[src/rtl/riscv_hazard_pkg.sv]
// Shared hazard-control types and constants: M-op stall FSM states, counter width
// and the default MUL/DIV latencies also used by the EX-stage multiplier/divider.
package riscv_hazard_pkg;

   typedef enum logic {
      IDLE = 1'b0,
      BUSY = 1'b1
   } md_state_t;

   localparam int CNT_W          = 6;
   localparam int MUL_CYCLES_DEF = 3;
   localparam int DIV_CYCLES_DEF = 33;

   // Counter preload for a latency of lat: the entry cycle and the Done cycle are not counted.
   function automatic logic [CNT_W-1:0] lat_preload(input int lat);
      int tmp;
      tmp = lat - 2;
      return tmp[CNT_W-1:0];
   endfunction

endpackage

[src/rtl/muldiv_stall_fsm.sv]
// Tracks EX occupancy by a multi-cycle M op; Busy stalls the front end, Done marks
// the final EX cycle. Instantiated by hazard_unit only under HAZARD_MULDIV_EN.
module muldiv_stall_fsm
   import riscv_hazard_pkg::*;
#(
   parameter int MUL_CYCLES = MUL_CYCLES_DEF,
   parameter int DIV_CYCLES = DIV_CYCLES_DEF
) (
   input  logic clk,
   input  logic rst_n,
   input  logic ex_muldiv,
   input  logic ex_isdiv,
   output logic busy,
   output logic done
);

   localparam logic             MUL_ONE  = (MUL_CYCLES == 1);
   localparam logic             DIV_ONE  = (DIV_CYCLES == 1);
   localparam logic [CNT_W-1:0] MUL_LOAD = lat_preload(MUL_CYCLES);
   localparam logic [CNT_W-1:0] DIV_LOAD = lat_preload(DIV_CYCLES);

   md_state_t        state_r;
   logic [CNT_W-1:0] cnt_r;
   logic             lat_one_s;

   // Done/Busy decode from the registered state and the incoming M op.
   always_comb begin
      lat_one_s = ex_isdiv ? DIV_ONE : MUL_ONE;
      done      = 1'b0;
      case (state_r)
         IDLE:    done = ex_muldiv & lat_one_s;
         BUSY:    done = (cnt_r == {CNT_W{1'b0}});
         default: done = 1'b0;
      endcase
      busy = ex_muldiv & ~done;
   end

   // State and down-counter; single-cycle ops never leave IDLE.
   always_ff @(posedge clk) begin
      if (!rst_n) begin
         state_r <= IDLE;
         cnt_r   <= {CNT_W{1'b0}};
      end else begin
         case (state_r)
            IDLE: begin
               if (ex_muldiv && !lat_one_s) begin
                  state_r <= BUSY;
                  cnt_r   <= ex_isdiv ? DIV_LOAD : MUL_LOAD;
               end else begin
                  state_r <= IDLE;
               end
            end
            BUSY: begin
               if (cnt_r == {CNT_W{1'b0}}) begin
                  state_r <= IDLE;
               end else begin
                  cnt_r <= cnt_r - {{(CNT_W-1){1'b0}}, 1'b1};
               end
            end
            default: begin
               state_r <= IDLE;
               cnt_r   <= {CNT_W{1'b0}};
            end
         endcase
      end
   end

endmodule

[src/rtl/hazard_unit.sv]
// Pipeline hazard controller between ID and EX: load-use stall, branch flush and
// M-op occupancy stall. Define HAZARD_MULDIV_EN to build in the MUL/DIV stall FSM.
module hazard_unit
   import riscv_hazard_pkg::*;
#(
   parameter int MUL_CYCLES = MUL_CYCLES_DEF,
   parameter int DIV_CYCLES = DIV_CYCLES_DEF
) (
   input  logic       clk,
   input  logic       rst_n,
   input  logic [4:0] ID_Rs1,
   input  logic [4:0] ID_Rs2,
   input  logic       ID_UsesRs1,
   input  logic       ID_UsesRs2,
   input  logic       EX_MemRead,
   input  logic [4:0] EX_Rd,
   input  logic       EX_BranchTaken,
   input  logic       EX_MulDiv,
   input  logic       EX_IsDiv,
   output logic       PC_Write,
   output logic       IF_ID_Write,
   output logic       IF_ID_Flush,
   output logic       ID_EX_Write,
   output logic       ID_EX_Flush,
   output logic       EX_MEM_Bubble,
   output logic       MulDiv_Busy,
   output logic       MulDiv_Done
);

   logic loaduse;
   logic md_busy;
   logic md_done;

`ifdef HAZARD_MULDIV_EN
   muldiv_stall_fsm #(
      .MUL_CYCLES (MUL_CYCLES),
      .DIV_CYCLES (DIV_CYCLES)
   ) u_muldiv_stall_fsm (
      .clk       (clk),
      .rst_n     (rst_n),
      .ex_muldiv (EX_MulDiv),
      .ex_isdiv  (EX_IsDiv),
      .busy      (md_busy),
      .done      (md_done)
   );
`else
   localparam int unused_lat = MUL_CYCLES + DIV_CYCLES;
   logic unused_inputs;
   assign unused_inputs = ^{clk, rst_n, EX_MulDiv, EX_IsDiv};
   assign md_busy = 1'b0;
   assign md_done = 1'b0;
`endif

   assign MulDiv_Busy = md_busy;
   assign MulDiv_Done = md_done;

   // Load-use: a load to a nonzero rd that the ID instruction actually reads.
   assign loaduse = EX_MemRead && (EX_Rd != 5'd0) &&
                    ((ID_UsesRs1 && (ID_Rs1 == EX_Rd)) ||
                     (ID_UsesRs2 && (ID_Rs2 == EX_Rd)));

   // Priority mux: M-op occupancy, then branch squash (which makes a load-use moot), then load-use.
   always_comb begin
      PC_Write      = 1'b1;
      IF_ID_Write   = 1'b1;
      IF_ID_Flush   = 1'b0;
      ID_EX_Write   = 1'b1;
      ID_EX_Flush   = 1'b0;
      EX_MEM_Bubble = 1'b0;
      if (md_busy) begin
         PC_Write      = 1'b0;
         IF_ID_Write   = 1'b0;
         ID_EX_Write   = 1'b0;
         EX_MEM_Bubble = 1'b1;
      end else if (EX_BranchTaken) begin
         IF_ID_Flush = 1'b1;
         ID_EX_Flush = 1'b1;
      end else if (loaduse) begin
         PC_Write    = 1'b0;
         IF_ID_Write = 1'b0;
         ID_EX_Flush = 1'b1;
      end else begin
         PC_Write = 1'b1;
      end
   end

endmodule
[config.mk]
export PLATFORM = asap7
export DESIGN_NAME = hazard_unit
export DESIGN_NICKNAME = d
export VERILOG_FILES = /design/src/rtl/riscv_hazard_pkg.sv /design/src/rtl/muldiv_stall_fsm.sv /design/src/rtl/hazard_unit.sv
export SDC_FILE = /design/constraint.sdc
export NUM_CORES = 1
export LEC_CHECK = 0
export BUFFER_PORTS_ARGS = -buffer_cell BUFx2_ASAP7_75t_R
export CAP_MARGIN = 15
export CORE_AREA = 1 1 5.1 5.3
export CORNER = BC
export DETAILED_ROUTE_END_ITERATION = 7
export DIE_AREA = 0 0 6.1 6.3
export PLACE_DENSITY = 0.58
export SLEW_MARGIN = 20
export SYNTH_ARGS = -nofsm -noshare
export SYNTH_HDL_FRONTEND = slang
export SYNTH_HIERARCHICAL = 1
export SYNTH_MINIMUM_KEEP_SIZE = 0
export SYNTH_SLANG_ARGS = --single-unit
export TNS_END_PERCENT = 20
[constraint.sdc]
# times in ps, capacitances in fF
create_clock -name vclk -period 140
set_input_delay 21 -clock vclk [all_inputs]
set_output_delay 21 -clock vclk [all_outputs]
set_load 1 [all_outputs]
[After elaboration in Yosys (flattened, before gate mapping)]
Index checks and enable logic that the tools add are counted.
Word-level totals
  bits in registers: 0
  input bits: 23
  word-level logic and storage cells: 13
Operators by class
  equal/unequal tests: 2
  muxes and demuxes: 5
  reduce and logical (&&, ||, !) cells: 6
Operator list (count)
  $eq 5x5->1: 2
  $mux 1: 5
  $reduce_bool 5->1: 1
  $logic_and 1x1->1: 4
  $logic_or 1x1->1: 1

[Logic depth before layout (Yosys ltp)]
Gate-level depths: netlist of run 1.
  depth in word-level cells: 6
  depth in mapped cells: 5
  depth with buffers taken out: 4

[Worst setup path after synthesis of run 1]
No wires, ideal clock.
  path type: in2out
  start: input ID_Rs1[1]
  end: output PC_Write
  arrival: 106.6 ps
  data required time: 119.0 ps
  path slack: 12.4 ps
  stages on the path: 5
  path buffers: 1
  cells stage by stage: XNOR2x2 -> AND2x2 -> AO22x2 -> NAND3x1 -> BUFx2
Between the ends
  cells in the longest elaborated chain, start to end: 6
RTL lines
  start: declaration: line hazard_unit.sv:11  | input logic [4:0] ID_Rs1,
  $eq 5x5->1: line hazard_unit.sv:59  | ((ID_UsesRs1 && (ID_Rs1 == EX_Rd)) ||
  $logic_and 1x1->1: line hazard_unit.sv:59
  $logic_or 1x1->1: line hazard_unit.sv:59
  $logic_and 1x1->1: line hazard_unit.sv:58  | assign loaduse = EX_MemRead && (EX_Rd != 5'd0) &&
  $mux 1 (2 in a row)
  end: declaration: line hazard_unit.sv:20  | output logic PC_Write,
No other way between the ends.

[Worst setup path in the final report of run 1]
  start: input ID_Rs1[1]
  end: output ID_EX_Flush
Between the ends
  cells in the longest elaborated chain, start to end: 6
RTL lines
  $eq 5x5->1: line hazard_unit.sv:59
  $logic_and 1x1->1: line hazard_unit.sv:59
  $logic_or 1x1->1: line hazard_unit.sv:59
  $logic_and 1x1->1: line hazard_unit.sv:58
  $mux 1: line hazard_unit.sv:78  | end else if (loaduse) begin
  $mux 1: line hazard_unit.sv:75  | end else if (EX_BranchTaken) begin
  end: declaration: line hazard_unit.sv:24  | output logic ID_EX_Flush,
No other way between the ends.

==> metrics.yaml, run 1 <==
run_status: "finished clean"
seq_power_share: 0
worstMarginPinSlew_ps: 17.0
wl_per_cell_um: 0.987
fin_crit_sh: 0.999
grtUsageTotal: 0.0242
intPower_mw: 0.0348
clockPowerShare: 0
cp_slowest_stage_delay_ps: 23
criticalPathCategory: "input port to primary output"
power_frac_comb: 1.000
synthCells: 28
dp_hpwl_um: 74.1
drcViolationCount: 0
rsz0062_at_grt: "yes"
die-width_um: 6.10
critical_path.top_delay_family: "compound AO/OA/AOI/OAI gates"
post_cts.repair.setup_buffers: 0
syn_to_final_growth_pct: 86.0
whs_ps: 67.2
die_area_sq_um: 38.4
hold_violations: 0
switchingPower_mw: 0.0140
grt_max_degree: 4
die_h_um: 6.30
final_cell_mix: "14 x BUFx2, 7 x XNOR2x2, 5 x BUFx3"
final_common_cell: "BUFx2"
routed_wl_um: 76
cp_slowest_cell: "XNOR2x2"
seq_cells: 0
vias: 279
n_fill_cell: 98
yosysSeqAreaShare: 0
synth_compound_area_frac: 0.109
grt_pass1_wl_um: 124
max_freq_mhz: 7150
regArea_sq_um: 0
finalMaxSlewViolations: 0
synth.cell_area_sq_um: 3.22
power.density_nw_per_um2: 8160
synth_comb_area_leader: "XOR/XNOR gates"
placed_area_sq_um: 5.42
ir_worst_vdd_uv: 1010
critPathBufInv: 2
num-nets-final: 72
nClkBuffers: 0
first_pass_iters: 1
synth_cell_types: 13
via_per_inst: 3.62
drt_iter0_markers: 0
cap_viol_max_count: 0
ant_nets: 0
gp_congestion: 0.468
min_path_type: "input port to primary output"
io_pins: 31
hold_buffers: 0
setup_violations: 0
portBuffers: 23
synth_fa_ha_area_frac: 0
fin_area_sq_um: 5.99
cp.required_ps: 119
rows: 15
max-slew-margin-rel: 0.947
synth_xor_area_frac: 0.511
critPathCaptureType: "primary output"
drive_gt1_frac: 0.766
start_kind: "input port"
critPathArrivalTime_ps: 119
synth_warnings: 32
antenna_cells: 0
critPathMaxFanout: 2
swShare: 0.287
path_cells: "BUFx2 > XNOR2x2 > AND2x2 > AO22x2 > AO21x2 > BUFx3"
start_util: 0.196
grt.overflow.total: 0
power_leakage_nw: 4.09
yosys.area_share.simple: 0.204
avgSynthCellArea_sq_um: 0.115
core_area_sq_um: 16.4
grt_pass1_vias: 359
fin_crit_ps: 140
-- power by group through the flow --
stage	registers, mW	logic, mW	clock network, mW
floorplan	0	0.0272	0
global placement	0	0.0424	0
detailed placement	0	0.0426	0
CTS	0	0.0492	0
global route	0	0.0508	0
finish	0	0.0489	0
-- cells in the mapped netlist, drive strengths merged --
| master | n | area share |
|---|---|---|
| INV | 1 | 0.014 |
| NAND3 | 1 | 0.050 |
| AND4 | 2 | 0.063 |
| OA21 | 1 | 0.032 |
| BUF | 6 | 0.14 |
| AND2 | 2 | 0.054 |
| XNOR2 | 10 | 0.51 |
| TIELO | 1 | 0.014 |
| TIEHI | 1 | 0.014 |
| OR4 | 1 | 0.036 |
| AO22 | 1 | 0.045 |
| AO21 | 1 | 0.032 |
-- per-stage QoR --
step                utilization  TNS, ps  setup slack (ps)  instances  power [mW]
floorplan                     -        0              12.4         30      0.0272
global placement          0.331    -16.3             -6.08         77      0.0424
detailed placement        0.331    -17.9             -6.55         77      0.0426
CTS                       0.365   -0.163            -0.163         77      0.0492
global route              0.365    -1.90             -1.90         77      0.0508
finish                    0.365        0             0.137         77      0.0489
-- path summary, 6_finish.rpt --
check | from | endpoint | cells after the start
min | EX_BranchTaken | IF_ID_Flush | 2
max | ID_Rs1[1] | ID_EX_Flush | 6
-- metal layers --
metal  share of wire  global-route usage  wire (um)
M7                 0                   0          0
M4              0.14              0.0115         11
M5              0.21              0.0305         16
M3              0.34              0.0407         26
M2              0.28              0.0388         21
M6                 0                   0          0
-- repair_timing --
item | in CTS | in global routing
endpoints found under the setup margin | 3 | 3
pin swaps | 9 | 2
resized for setup | 18 | 0
hold endpoints to repair | 0 | 0
-- area by class of cell --
type                       count  area [sq um]  area share
tap                           30         0.875       0.146
timing repair buffer          23          2.25       0.375
multi-input combinational     19          2.65       0.443
inverter                       1        0.0437     0.00730
tie                            4         0.175      0.0292
-- cells by family after synthesis --
kind of cell              count (synthesis)
and+or+nand+nor                           6
AOI/OAI and AO/OA                         3
other                                     2
xor gates and xnor gates                 10
buffers and inverters                     7
Note: power is estimated with default switching activity, not from simulation.
==> run 2, diff against run 1 <==
CELL_PAD_IN_SITES_DETAIL_PLACEMENT = 1   (was not set)
CELL_PAD_IN_SITES_GLOBAL_PLACEMENT = 1   (was not set)
PLACE_DENSITY = 0.79   (was 0.58)
SYNTH_HIERARCHICAL = not set   (was 1)
SYNTH_MINIMUM_KEEP_SIZE = not set   (was 0)
==> metrics.yaml, run 2 <==
run_status: "finished clean"
synth.most_common_cell: "XNOR2x2"
gp_congestion: 0.462  # -1.2%
placed_area_sq_um: 5.42  # unchanged
first_pass_iters: 1  # unchanged
min_path_type: "input port to primary output"
critPathCaptureType: "primary output"
hold_buffers: 0  # unchanged
hold_violations: 0  # unchanged
io_pins: 31  # unchanged
final-instance-count-excl-fill: 77  # unchanged
grt_pass1_wl_um: 126  # +1.6%
yosysSeqAreaShare: 0  # unchanged
num-nets-final: 72  # unchanged
synth.cell_area_sq_um: 3.22  # unchanged
wl_per_cell_um: 1.09  # +11%
cp.required_ps: 119  # about the same
nClkBuffers: 0  # unchanged
cap_viol_max_count: 0  # unchanged
max-slew-margin-rel: 0.941  # -0.00609
ant_nets: 0  # unchanged
synthCells: 28  # unchanged
die-width_um: 6.10  # unchanged
max_freq_mhz: 7170  # +0.27%
worstMarginPinSlew_ps: 19.0  # +1.95 ps
critPathArrivalTime_ps: 118  # about the same
synth_commonest_cells: "7 x XNOR2x2, 6 x BUFx2, 3 x XNOR2x1"
n_fill_cell: 104  # +6.1%
dp_hpwl_um: 79  # +6.6%
grtUsageTotal: 0.0248  # +0.000572
cp_slowest_cell: "XNOR2x2"
antenna_cells: 0  # unchanged
drive_gt1_frac: 0.766  # unchanged
fin_area_sq_um: 6.17  # +2.9%
dp.cells: 77  # unchanged
drcViolationCount: 0  # unchanged
die_h_um: 6.30  # unchanged
synth_cell_types: 13  # unchanged
vias: 295  # +5.7%
setup_violations: 0  # unchanged
final_cell_mix: "10 x BUFx2, 7 x XNOR2x2, 7 x BUFx3"
portBuffers: 23  # unchanged
seq_cells: 0  # unchanged
power_leakage_nw: 4.36  # +6.8%
ir_worst_vdd_uv: 1090  # +7.7%
post-synth-top-area-cell: "XNOR2x2"
routed_wl_um: 84  # +11%
post_cts.repair.setup_buffers: 0  # unchanged
power.density_nw_per_um2: 8210  # +0.66%
grt_pass1_vias: 335  # -6.7%
cp_slowest_stage_delay_ps: 23  # about the same
die_area_sq_um: 38.4  # unchanged
finalMaxSlewViolations: 0  # unchanged
synth_warnings: 1  # -97%
start_kind: "input port"
critPathMaxFanout: 3  # +1
grt.overflow.total: 0  # unchanged
synth_top_area_frac: 0.348  # unchanged
final_common_cell: "BUFx2"
regArea_sq_um: 0  # unchanged
holdPathStages: 2  # unchanged
post-route-util: 0.376  # +0.0107
rsz0062_at_grt: "yes"
start_util: 0.196  # unchanged
grt_max_degree: 4  # unchanged
syn_to_final_growth_pct: 91.4
core_area_sq_um: 16.4  # unchanged
drt_iter0_markers: 0  # unchanged
synth_area_leaders: "XNOR2x2 35%, XNOR2x1 16%, BUFx2 14%, AND4x1 6.3%, AND2x2 5.4%"
path_cells: "BUFx6f > XNOR2x2 > AND2x2 > AO22x2 > AO21x2 > BUFx3"
via_per_inst: 3.83  # +5.7%
avgSynthCellArea_sq_um: 0.115  # unchanged
fin_crit_sh: 0.996  # -0.00273
fin_crit_ps: 139  # -0.382 ps
criticalPathCategory: "input port to primary output"
rows: 15  # unchanged
## run 2: cell counts after synthesis
Identical to the previous run, type by type.
## run 2: cell families (layout without fill, tap and decap cells)
| kind of cell | count (synthesis) | after routing | share of synthesized area |
|---|---|---|---|
| AOI/OAI and AO/OA | 3 | 3 | 0.109 |
| xor gates and xnor gates | 10 | 10 | 0.511 |
| buffers and inverters | 7 | 24 | 0.149 |
| other | 2 | 4 | 0.0271 |
| and+or+nand+nor | 6 | 6 | 0.204 |
## run 2: timing repair
action | 4_1_cts | 5_1_grt
endpoints found under the setup margin | 3 | 2
endpoints found under the hold margin | 0 | 0
pin swaps | 11 | 7
gates resized for setup | 19 | 7
## run 2: area by class of cell
type               count  area, sq um  area share
tie cells              4        0.175      0.0284
repair buffers        23         2.42       0.392
well taps             30        0.875       0.142
multi-input cells     19         2.65       0.430
inverters              1       0.0437     0.00709
## run 2: path summary, 6_finish.rpt
kind / slack, ps / to / startpoint
max: 0.5 / ID_EX_Flush / EX_Rd[1]
min: 67 / IF_ID_Flush / EX_BranchTaken
## run 2: stage by stage
stage               setup WS [ps]  hold WS [ps]  total power, mW  setup TNS (ps)
floorplan                    12.4          51.1           0.0272               0
global placement            -5.83          67.1           0.0424           -16.1
detailed placement          -6.56          67.5           0.0427           -19.2
CTS                        -0.527          67.4           0.0481          -0.527
global route                -1.50          68.3           0.0525           -1.50
finish                      0.519          67.2           0.0506               0
## run 2: critical path: cells and delay by family
family          cells  cell delay [ps]
simple gates        1               14
compound gates      2               37
xor+xnor            1               23
buf+inv             2               22
## run 2: report_power, final
part	switching [mW]	internal [mW]
sequential	0	0
combinational	0.0141	0.0365
clock	0	0
## run 2: metal layers
metal,vias to the layer above,part of all wire,GRT usage,routed length (um)
M5,0,0.15,0.0261,13
M1,116,-,-,-
M6,0,0,0,0
M7,-,0,0,0
M4,17,0.11,0.0103,9
M3,29,0.39,0.0407,33
M2,133,0.33,0.0469,28
==> run 3, diff against run 2 <==
REMOVE_ABC_BUFFERS = 1   (was not set)
SLEW_MARGIN = 25   (was 20)
==> metrics.yaml, run 3 (same netlist as run 2, synthesis figures left out) <==
start_kind: "input port"
fin_crit_sh: 1.00  # +0.00508
seq_cells: 0  # unchanged
hold_violations: 0  # unchanged
cp.required_ps: 119  # about the same
criticalPathCategory: "input port to primary output"
ant_nets: 0  # unchanged
routed_wl_um: 83  # -1.2%
max-slew-margin-rel: 0.944  # +0.00299
start_util: 0.196  # unchanged
wl_per_cell_um: 1.08  # -1.2%
topRoutingLayerUsed: "M5"
finalMaxSlewViolations: 0  # unchanged
first_pass_iters: 3  # +2
setup_ws_ps: -0.193  # -0.712 ps
nClkBuffers: 0  # unchanged
hold_buffers: 0  # unchanged
num-nets-final: 72  # unchanged
worstMarginPinSlew_ps: 18.0  # -0.955 ps
grt.overflow.total: 0  # unchanged
hp-start: "EX_BranchTaken"
final-instance-count-excl-fill: 77  # unchanged
core_area_sq_um: 16.4  # unchanged
die-width_um: 6.10  # unchanged
power_leakage_nw: 4.42  # +1.4%
critPathCaptureType: "primary output"
drive_gt1_frac: 0.766  # unchanged
endpoint: "ID_EX_Flush"
ir_worst_vdd_uv: 1150  # +6.0%
rsz0062_at_grt: "yes"
die_h_um: 6.30  # unchanged
grtUsageTotal: 0.0269  # +0.00212
power.density_nw_per_um2: 8290  # +0.90%
critPathArrivalTime_ps: 119  # about the same
portBuffers: 23  # unchanged
final_common_cell: "BUFx2"
io_pins: 31  # unchanged
min_path_type: "input port to primary output"
grt_pass1_vias: 350  # +4.5%
regArea_sq_um: 0  # unchanged
critPathMaxFanout: 3  # unchanged
cap_viol_max_count: 0  # unchanged
setup_violations: 1  # +1
gp_congestion: 0.466  # +0.87%
violations: "negative setup slack"
fin_crit_ps: 140  # +0.712 ps
via_per_inst: 3.62  # -5.4%
syn_to_final_growth_pct: 94.1
dr_wl_m3_um: 31  # -6.1%
final_cell_mix: "10 x BUFx2, 7 x XNOR2x2, 7 x BUFx3"
antenna_cells: 0  # unchanged
drt_iter0_markers: 5  # +5
drcViolationCount: 0  # unchanged
whs_ps: 67.0  # -0.194 ps
wl_m4_um: 18  # +100%
max_freq_mhz: 7130  # -0.51%
crit_start: "EX_Rd[0]"
die_area_sq_um: 38.4  # unchanged
vias: 279  # -5.4%
m2_length_um: 22  # -21%
grt_max_degree: 4  # unchanged
rows: 15  # unchanged
run_status: "finished, violations left"
dp.cells: 77  # unchanged
grt_pass1_wl_um: 136  # +7.9%
run 3: changes by cell type in the layout (fill, tap and decap cells not counted):
cell,delta
BUFx6f,-2
BUFx4f,+1
BUFx12f,+1
run 3: per-stage QoR:
step / utilization / setup TNS [ps] / power, mW / area, sq um / setup WS [ps]
6_report: 0.381 / -0.193 / 0.0518 / 6.25 / -0.193
5_1_grt: 0.381 / -4.04 / 0.0537 / 6.25 / -3.19
4_1_cts: 0.366 / 0 / 0.0492 / 6.01 / 0.0494
3_5_place_dp: 0.331 / -17.7 / 0.0427 / 5.42 / -6.49
3_3_place_gp: 0.331 / -16.4 / 0.0424 / 5.42 / -6.10
2_1_floorplan: - / 0 / 0.0240 / 2.87 / 24.8
run 3: what timing repair did:
action,CTS,global route
setup buffers,0,0
gates resized for setup,19,7
pin swaps,11,11
endpoints found under the setup margin,3,3
run 3: metal layers:
| layer | vias up | GRT usage |
|---|---|---|
| M1 | 115 | - |
| M2 | 124 | 0.0449 |
| M3 | 29 | 0.0472 |
| M4 | 11 | 0.0218 |
| M5 | 0 | 0.0207 |
| M6 | 0 | 0 |
| M7 | - | 0 |
run 3: how the worst min path moves through the flow:
stage	to	slack, ps	cells after the start
after floorplan	IF_ID_Flush	42	0
after global placement	IF_ID_Flush	67	2
after detailed placement	IF_ID_Flush	67	2
after CTS	IF_ID_Flush	67	2
after global routing	IF_ID_Flush	68	2
final	IF_ID_Flush	67	2
run 3: critical path, stage by stage:
cell and delay, ps:
BUFx3 13, XNOR2x1 16, AND4x1 22, AO22x2 20, AO21x2 16, BUFx3 12
run 3: cell type report:
type               instances  area (sq um)
tie cells                  4         0.175
repair buffers            23          2.51
well taps                 30         0.875
inverters                  1        0.0437
fillers                  111          10.1
multi-input cells         19          2.65
run 3: where the power goes:
part | internal (mW) | total, mW | switching, mW
logic | 0.0375 | 0.0518 | 0.0143
registers | 0 | 0 | 0
clock network | 0 | 0 | 0
